<file path="config.mk">
export PLATFORM = asap7
export DESIGN_NAME = scroll_addr_gen
export DESIGN_NICKNAME = d
export VERILOG_FILES = /design/src/rtl/scroll_addr_gen.sv
export SDC_FILE = /design/constraint.sdc
export NUM_CORES = 1
export LEC_CHECK = 0
export BUFFER_PORTS_ARGS = -buffer_cell BUFx2_ASAP7_75t_R
export CAP_MARGIN = 20
export CORE_MARGIN = 1
export CORE_UTILIZATION = 38
export CORNER = WC
export CTS_CLUSTER_DIAMETER = 5
export DETAILED_ROUTE_END_ITERATION = 8
export PLACE_DENSITY = 0.67
export SLEW_MARGIN = 15
export SYNTH_ARGS = -nofsm -noshare
export SYNTH_HDL_FRONTEND = slang
export SYNTH_SLANG_ARGS = --single-unit
</file>
<file path="constraint.sdc">
# times in ps, capacitances in fF
create_clock -name clk -period 550 [get_ports clk]
set_input_delay 82.5 -clock clk [delete_from_list [all_inputs] [get_ports clk]]
set_output_delay 82.5 -clock clk [all_outputs]
set_load 5 [all_outputs]
</file>
<file path="src/rtl/scroll_addr_gen.sv">
// Scrolling address generator for display memories: a prescaled step clock
// moves an address through 0..DEPTH-1 in wrap, bounce or one-shot fashion.
module scroll_addr_gen #(
  parameter int ADDR_W = 4,
  parameter int DEPTH  = 16,
  parameter int TICK_W = 24
) (
  input  logic              clk,
  input  logic              reset,
  input  logic              enable,
  input  logic [TICK_W-1:0] step_period,
  input  logic              dir,
  input  logic [1:0]        mode,
  input  logic              load,
  input  logic [ADDR_W-1:0] load_addr,
  output logic [ADDR_W-1:0] address,
  output logic              tick,
  output logic              wrapped,
  output logic              done
);

  typedef enum logic [1:0] {
    ST_IDLE = 2'd0,
    ST_RUN  = 2'd1,
    ST_DONE = 2'd2
  } state_t;

  localparam logic [1:0] MODE_BOUNCE  = 2'b01;
  localparam logic [1:0] MODE_ONESHOT = 2'b10;

  localparam logic [ADDR_W-1:0] ADDR_ZERO = '0;
  localparam logic [ADDR_W-1:0] ADDR_ONE  = ADDR_W'(1);
  localparam logic [ADDR_W-1:0] ADDR_LAST = ADDR_W'(DEPTH - 1);
  localparam logic [ADDR_W:0]   DEPTH_EXT = (ADDR_W + 1)'(DEPTH);
  localparam logic [TICK_W-1:0] COUNT_ONE = TICK_W'(1);

  state_t              state_q, state_d;
  logic [TICK_W-1:0]   count_q, count_d;
  logic [ADDR_W-1:0]   addr_q, addr_d;
  logic                cur_dir_q, cur_dir_d;

  logic                step_dir;
  logic                at_end;
  logic                run_step;
  logic                oneshot_end;
  logic [ADDR_W-1:0]   addr_inc;
  logic [ADDR_W-1:0]   addr_dec;
  logic [ADDR_W-1:0]   load_clamped;

  // Bounce keeps its own heading; the other modes steer straight from dir.
  assign step_dir     = (mode == MODE_BOUNCE) ? cur_dir_q : dir;
  assign at_end       = step_dir ? (addr_q == ADDR_ZERO) : (addr_q == ADDR_LAST);
  assign run_step     = (state_q == ST_RUN) && enable && !load && (count_q == step_period);
  assign oneshot_end  = run_step && (mode == MODE_ONESHOT) && at_end;
  assign addr_inc     = addr_q + ADDR_ONE;
  assign addr_dec     = addr_q - ADDR_ONE;
  assign load_clamped = ({1'b0, load_addr} >= DEPTH_EXT) ? ADDR_LAST : load_addr;

  // NOTE: sequential state uses non-blocking assignments so every flop samples
  // pre-edge values regardless of process ordering.
  always_ff @(posedge clk or posedge reset) begin
    if (reset) begin
      state_q   <= ST_IDLE;
      count_q   <= '0;
      addr_q    <= '0;
      cur_dir_q <= 1'b0;
    end else begin
      state_q   <= state_d;
      count_q   <= count_d;
      addr_q    <= addr_d;
      cur_dir_q <= cur_dir_d;
    end
  end

  // NOTE: each combinational process assigns defaults first so no path leaves
  // a variable unassigned and infers a latch.
  always_comb begin
    state_d = state_q;
    if (load) begin
      state_d = enable ? ST_RUN : ST_IDLE;
    end else begin
      case (state_q)
        ST_IDLE: if (enable) state_d = ST_RUN;
        ST_RUN: begin
          if (!enable)          state_d = ST_IDLE;
          else if (oneshot_end) state_d = ST_DONE;
        end
        ST_DONE: state_d = ST_DONE;
        default: state_d = ST_IDLE;
      endcase
    end
  end

  always_comb begin
    tick    = run_step;
    wrapped = run_step && at_end && (mode != MODE_ONESHOT);
    done    = (state_q == ST_DONE);
  end

  always_comb begin
    count_d   = count_q + COUNT_ONE;
    addr_d    = addr_q;
    cur_dir_d = cur_dir_q;

    // Equality compare only: a count already past a newly lowered period
    // rolls over through the full counter range without ticking.
    if (load || (state_q != ST_RUN) || !enable || (count_q == step_period)) begin
      count_d = '0;
    end

    if (load) begin
      addr_d    = load_clamped;
      cur_dir_d = dir;
    end else begin
      if ((mode != MODE_BOUNCE) || ((state_q == ST_IDLE) && enable)) begin
        cur_dir_d = dir;
      end
      if (run_step) begin
        case (mode)
          MODE_BOUNCE: begin
            if (at_end) begin
              addr_d    = step_dir ? ADDR_ONE : (ADDR_LAST - ADDR_ONE);
              cur_dir_d = ~cur_dir_q;
            end else begin
              addr_d = step_dir ? addr_dec : addr_inc;
            end
          end
          MODE_ONESHOT: begin
            if (!at_end) addr_d = step_dir ? addr_dec : addr_inc;
          end
          default: begin
            if (at_end) addr_d = step_dir ? ADDR_LAST : ADDR_ZERO;
            else        addr_d = step_dir ? addr_dec : addr_inc;
          end
        endcase
      end
    end
  end

  assign address = addr_q;

endmodule

</file>
==> results.yml, run 1 <==
worst_setup_path:
  setup.worst_path.start_class: "flop"
  critical_path_buf_inv_count: 2
  crit_path_top_delay_cell: "DFFASRHQNx1_ASAP7_75t_R"
  cell_family_contributing_the_most_delay_on_the_critical_path: "simple AND/OR/NAND/NOR gates"
  critPathKind: "flop to output port"
  cp-end-kind: "output port"
  maximum_cell_stage_delay_along_the_critical_path_ps: 113
  cp_data_required_time_ps: 468
  worst_r2r_startpoint: "count_q[3]"
  chain_of_cells_forming_the_critical_path: "XNOR2x2 -> OR4x1 -> OR3x1 -> OR3x1 -> INVx2 -> AND3x2 -> BUFx6f"
  timing.critical_path.from: "count_q[12]"
  critical_path_arrival_ps: 512
  crit_top_cell: "OR3x1_ASAP7_75t_R"
  worst-path-max-fanout: 4
logic_synthesis:
  yosys_warnings: 1
  async_reset_ff_share_pct: 100.0
  synth-xor-area-share_pct: 12.32
  synth-adder-area-share_pct: 0.6228
  netlist_top_cells_area: "DFFASRHQNx1_ASAP7_75t_R, XNOR2x2_ASAP7_75t_R, AND3x1_ASAP7_75t_R"
  ys_ff_latch: 31
  synth.cell_area_sq_um: 32.78
  synth-compound-area-share_pct: 15.48
  synth_top_area_share_pct: 35.85
  yosysTopAreaCell: "DFFASRHQNx1_ASAP7_75t_R"
  yosys.cell_count.top_type: "DFFASRHQNx1_ASAP7_75t_R"
  synth-seq-area-share_pct: 35.85
  synth_cells: 231
  post_synth_num_cell_types: 37
  synth_commonest_cells: "DFFASRHQNx1_ASAP7_75t_R, AND3x1_ASAP7_75t_R, NAND2x1_ASAP7_75t_R, OR3x1_ASAP7_75t_R, XNOR2x2_ASAP7_75t_R"
  synth-main-ff-cell: "DFFASRHQNx1_ASAP7_75t_R"
  synth_comb_area_leader: "simple AND/OR/NAND/NOR gates"
  postSynthAreaPerCell_sq_um: 0.1419
  synth_simple_gate_area_share_pct: 31.49
floorplanning:
  floorplan.die_area_sq_um: 127.4
  placeableCoreArea_sq_um: 84.77
  die_w_um: 11.29
  die_height_um: 11.29
  rows: 34
  io_pins: 42
  start_util_pct: 38.67
drt:
  routed_wire_length_per_instance_um: 1.759
  dr.pass1.iters: 3
  vias_per_cell: 6.506
  total_routed_length_um: 709
  detail_route.iter0.violations: 32
  detailed_route_drc_error_count: 0
  vias: 2622
  ant_nets: 0
run:
  max_cap_viol_count: 0
clock_tree:
  library_cell_used_as_clock_root_buffer: "BUFx2_ASAP7_75t_R"
  ctsLongestPathBuffers: 2
  tritoncts_clock_tree: "done"
  cts.sink_count: 31
  clk_pin_slew_ps: 48
  clk-insertion-delay-late_ps: 77
  cts_h_tree_depth: 2
  cts_inserted_buffers: 5
layout:
  flow.area_growth_from_synthesis_pct: 27.36
  layout-drive-gt1-share_pct: 39.10
  layout.nets: 370
  stdcell_count: 403
  antennaDiodeCount: 0
power:
  power_leakage_nw: 419.0
  p_per_area_mw_per_mm2: 2410
  peakVddDrop_mv: 1.244
global_route:
  grt_first_pass_wirelength_um: 1166
  track_usage_pct: 7.234
  grt_pass1_vias: 2535
  pin_count_of_the_biggest_net_entering_global_routing: 32
  global_route.overflow_total: 0
run_status:
  violations: "negative setup slack"
  result_of_the_run: "finished, violations left"
sta:
  setup_slack_ps: -44.11
  fmaxAchievable_ghz: 1.683
  final-max-slew-violation-count: 0
  setup_repair_after_global_routing_missed_its_margin: "true"
  fin_crit_ps: 594.1
  slew-limit-headroom_pct: 32.24
  fin_worst_skew_ps: 8.462
  crit_share_post_route_pct: 108.0
  hold_violations: 0
  max_slew.worst_pin.slew_ps: 216.8
  setup_viol: 2
placement:
  port_buffers: 41
  detailedPlace.worstSlack_ps: 13.11
  gp_congestion: 0.5278
  dp_hpwl_um: 575.7
  placedCellCount: 389
min_path:
  hold_path_startpoint: "load"
  min-delay-path-class: "input pin to flop"
[cell usage in the layout (no fill, tap or decap), types with 3 or more instances in the layout]
master	netlist	routed
NAND2x1_ASAP7_75t_R	19	19
INVx1_ASAP7_75t_R	15	14
XNOR2x2_ASAP7_75t_R	16	16
OR5x1_ASAP7_75t_R	6	6
OAI21x1_ASAP7_75t_R	9	9
OA21x2_ASAP7_75t_R	4	4
XOR2x2_ASAP7_75t_R	7	7
DFFASRHQNx1_ASAP7_75t_R	31	31
AND2x2_ASAP7_75t_R	7	6
TIEHIx1_ASAP7_75t_R	1	31
OR2x2_ASAP7_75t_R	7	7
OR3x1_ASAP7_75t_R	18	18
AND4x1_ASAP7_75t_R	3	3
AO21x1_ASAP7_75t_R	9	9
AND3x1_ASAP7_75t_R	29	28
OR4x1_ASAP7_75t_R	13	13
NOR2x1_ASAP7_75t_R	5	5
BUFx2_ASAP7_75t_R	3	76
[worst reg2reg max path: cells and delay by family (launching register included)]
family / cells / stage delay (ps)
DFF: 1 / 105
and+or+nand+nor: 5 / 316
buffers and inverters: 1 / 39
xor gates and xnor gates: 1 / 52
[power by group]
part	total [mW]	leakage (nW)	internal [mW]	switching [mW]
Sequential	0.0346	59.7	0.0329	0.00170
Clock	0.0332	10.8	0.0159	0.0173
Combinational	0.0327	348	0.0153	0.0170
[timing repair]
| action | 4_1_cts | 5_1_grt |
|---|---|---|
| hold buffers | 0 | 0 |
| setup buffers | 3 | 3 |
| pin swaps | 7 | 9 |
| setup endpoints to repair | 2 | 7 |
| resized for setup | 6 | 2 |
[metal layers]
layer | routed length [um] | global-route usage [%]
M6 | 0 | 0
M5 | 25 | 2.178
M7 | 0 | 0
M2 | 252 | 15.58
M4 | 62 | 2.099
M3 | 368 | 15.25
[sequential cells by signal, summed over array words and instances, names as in the netlist]
register   flops
cur_dir_q      1
count_q       24
address        4
state_q        2
[stage by stage]
step	power (mW)	instance area (sq um)	hold slack (ps)	setup TNS [ps]	util, %
3_3_place_gp	0.06801	40.37	112.8	0	47.63
5_1_grt	0.1048	41.74	30.13	-122.4	49.24
6_report	0.1006	41.74	31.77	-86.03	49.24
3_5_place_dp	0.06820	40.37	112.8	0	47.63
4_1_cts	0.1011	41.45	33.85	-96.73	48.90
2_1_floorplan	0.05981	34.10	99.01	-12.66	-
[final timing paths]
kind,depth (start not counted),slack [ps],end
hold reg to reg,2,113,count_q[20]
setup reg to reg,7,15,count_q[16]
min in group asynchronous,2,50,count_q[5]
setup / recovery,7,-44,wrapped
hold / removal,2,32,state_q[1]
max in group asynchronous,2,444,count_q[9]
[layout make-up]
class	instances	area, sq um
clock buffer	8	0.7144
fill	477	43.03
timing repair buffer	73	5.497
tap	68	1.983
multi-input combinational	176	19.71
inverter	16	0.7290
sequential	31	11.75
tie	31	1.356
[kinds of logic after synthesis]
| family | Yosys count |
|---|---|
| compound gates | 39 |
| xor+xnor | 25 |
| fa+ha+maj | 1 |
| buf+inv | 23 |
| flops | 31 |
| other cells | 1 |
| simple gates | 111 |
No activity file was read; power rests on OpenSTA's default activity.
==> run 2: changes to the inputs <==
- CORE_ASPECT_RATIO: unset -> 2
- GPL_TIMING_DRIVEN: unset -> 1
- SETUP_SLACK_MARGIN: unset -> 10.0
==> results.yml, run 2 (synthesis results as in run 1) <==
worst_setup_path:
  rr_endpoint: "count_q[18]"
  setup.reg_to_reg.worst_slack_ps: 14
  critPathKind: "flop to output port"
  setup.worst_path.start_class: "flop"
  critical_path_arrival_ps: 508
  worst-path-max-fanout: 2
  worst_r2r_startpoint: "count_q[3]"
  cp_data_required_time_ps: 468
  cp-end-kind: "output port"
  ff2ff_path_depth: 7
drt:
  total_routed_length_um: 784
  detail_route.iter0.violations: 30
  dr.pass1.iters: 3
  ant_nets: 0
  vias: 2711
  routed_wire_length_per_instance_um: 1.758
  vias_per_cell: 6.078
  detailed_route_drc_error_count: 0
clock_tree:
  clk_pin_slew_ps: 32
  cts_inserted_buffers: 5
  tritoncts_clock_tree: "done"
  cts.sink_count: 31
  clk-insertion-delay-late_ps: 79
  library_cell_used_as_clock_root_buffer: "BUFx4_ASAP7_75t_R"
  ctsLongestPathBuffers: 2
  cts_h_tree_depth: 2
run_status:
  result_of_the_run: "finished, violations left"
  violations: "negative setup slack"
sta:
  fin_hold_ws_ps: 35.29
  setup_slack_ps: -40.34
  setup_viol: 2
  hold_violations: 0
  fin_worst_skew_ps: 5.373
  fmaxAchievable_ghz: 1.694
  fin_setup_tns_ps: -74.23
  crit_share_post_route_pct: 107.3
  final-max-slew-violation-count: 0
  max_slew.worst_pin.slew_ps: 218.0
  setup_repair_after_global_routing_missed_its_margin: "true"
  fin_crit_ps: 590.3
  slew-limit-headroom_pct: 31.88
power:
  power_leakage_nw: 463.6
  peakVddDrop_mv: 0.8311
  p_per_area_mw_per_mm2: 2515
placement:
  port_buffers: 41
  placedCellCount: 422
  dp_hpwl_um: 631.8
  gp_congestion: 0.6050
min_path:
  hold_end: "state_q[1]"
  min-delay-path-class: "input pin to flop"
  hold-path-cell-count: 2
  hold_path_startpoint: "load"
global_route:
  track_usage_pct: 7.600
  pin_count_of_the_biggest_net_entering_global_routing: 32
  global_route.overflow_total: 0
  grt_first_pass_wirelength_um: 1234
  grt_pass1_vias: 2647
layout:
  antennaDiodeCount: 0
  stdcell_count: 446
  flow.area_growth_from_synthesis_pct: 35.05
  largest-register: "count_q"
  layout.nets: 385
  largest_register_ff_count: 24
  layout-drive-gt1-share_pct: 41.71
  final_cell_mix: "BUFx2_ASAP7_75t_R, DFFASRHQNx1_ASAP7_75t_R, TIEHIx1_ASAP7_75t_R"
  n_fill_cell: 474
  layout.cells.most_common: "BUFx2_ASAP7_75t_R"
floorplanning:
  floorplan.die_area_sq_um: 129.7
  io_pins: 42
  die_height_um: 15.13
  die_w_um: 8.567
  start_util_pct: 38.71
  rows: 48
  placeableCoreArea_sq_um: 84.68
run:
  max_cap_viol_count: 0
## run 2: changes by cell type in the layout (fill, tap and decap cells not counted), sizes merged
cell / previous run / this run
INV: 16 / 17
BUF: 81 / 95
## run 2: area by class of cell
cell class              instances  area, sq um  area share [%]
multi-input cells             176        19.84           44.83
inverters                      16       0.7436           1.680
flip-flops and latches         31        11.75           26.55
clock inverters                 1      0.07290          0.1647
well taps                      96        2.799           6.324
repair buffers                 88        6.809           15.38
tie cells                      31        1.356           3.063
clock buffers                   7       0.8894           2.009
## run 2: how the worst max path moves through the flow
stage                          startpoint           to  slack, ps  cells past startpoint
after floorplan                count_q[2]  count_q[23]        -13                      7
after global placement    step_period[15]      wrapped         13                      8
after detailed placement  step_period[15]      wrapped         13                      8
after CTS                      count_q[7]      wrapped        -45                      7
after global routing          count_q[14]      wrapped        -51                      7
final                         count_q[14]      wrapped        -40                      7
## run 2: worst max-delay path: stages (launching register included)
cell                     delay (ps)
DFFASRHQNx1_ASAP7_75t_R         110
XNOR2x1_ASAP7_75t_R              40
OR5x1_ASAP7_75t_R                73
OR4x1_ASAP7_75t_R                62
OR3x1_ASAP7_75t_R                57
INVx3_ASAP7_75t_R                16
AND3x4_ASAP7_75t_R               41
BUFx6f_ASAP7_75t_R               28
## run 2: stage by stage
step | setup slack [ps] | cell area [sq um] | util, % | total power, mW
2_1_floorplan | -12.66 | 34.22 | - | 0.05985
3_3_place_gp | 13.21 | 41.68 | 49.23 | 0.06847
3_5_place_dp | 13.05 | 41.68 | 49.23 | 0.06860
4_1_cts | -44.78 | 43.24 | 51.07 | 0.1111
5_1_grt | -50.97 | 44.26 | 52.27 | 0.1152
6_report | -40.34 | 44.26 | 52.27 | 0.1113
## run 2: routing by layer
layer  wire [um]  track usage (%)
M2           242            13.00
M3           464            18.34
M4            44            1.866
M5            33            3.205
M6             0                0
M7             0                0
## run 2: what timing repair did
action / in CTS / in global routing
gates resized for setup: 7 / 5
setup buffers: 6 / 10
endpoints found under the setup margin: 2 / 12
hold buffers: 0 / 0
pin swaps: 8 / 22
## run 2: where the power goes
| part | switching (mW) | internal [mW] | total [mW] |
|---|---|---|---|
| logic | 0.0175 | 0.0158 | 0.0337 |
| clock network | 0.0186 | 0.0241 | 0.0427 |
| registers | 0.00184 | 0.0330 | 0.0349 |
| total | 0.0379 | 0.0729 | 0.111 |
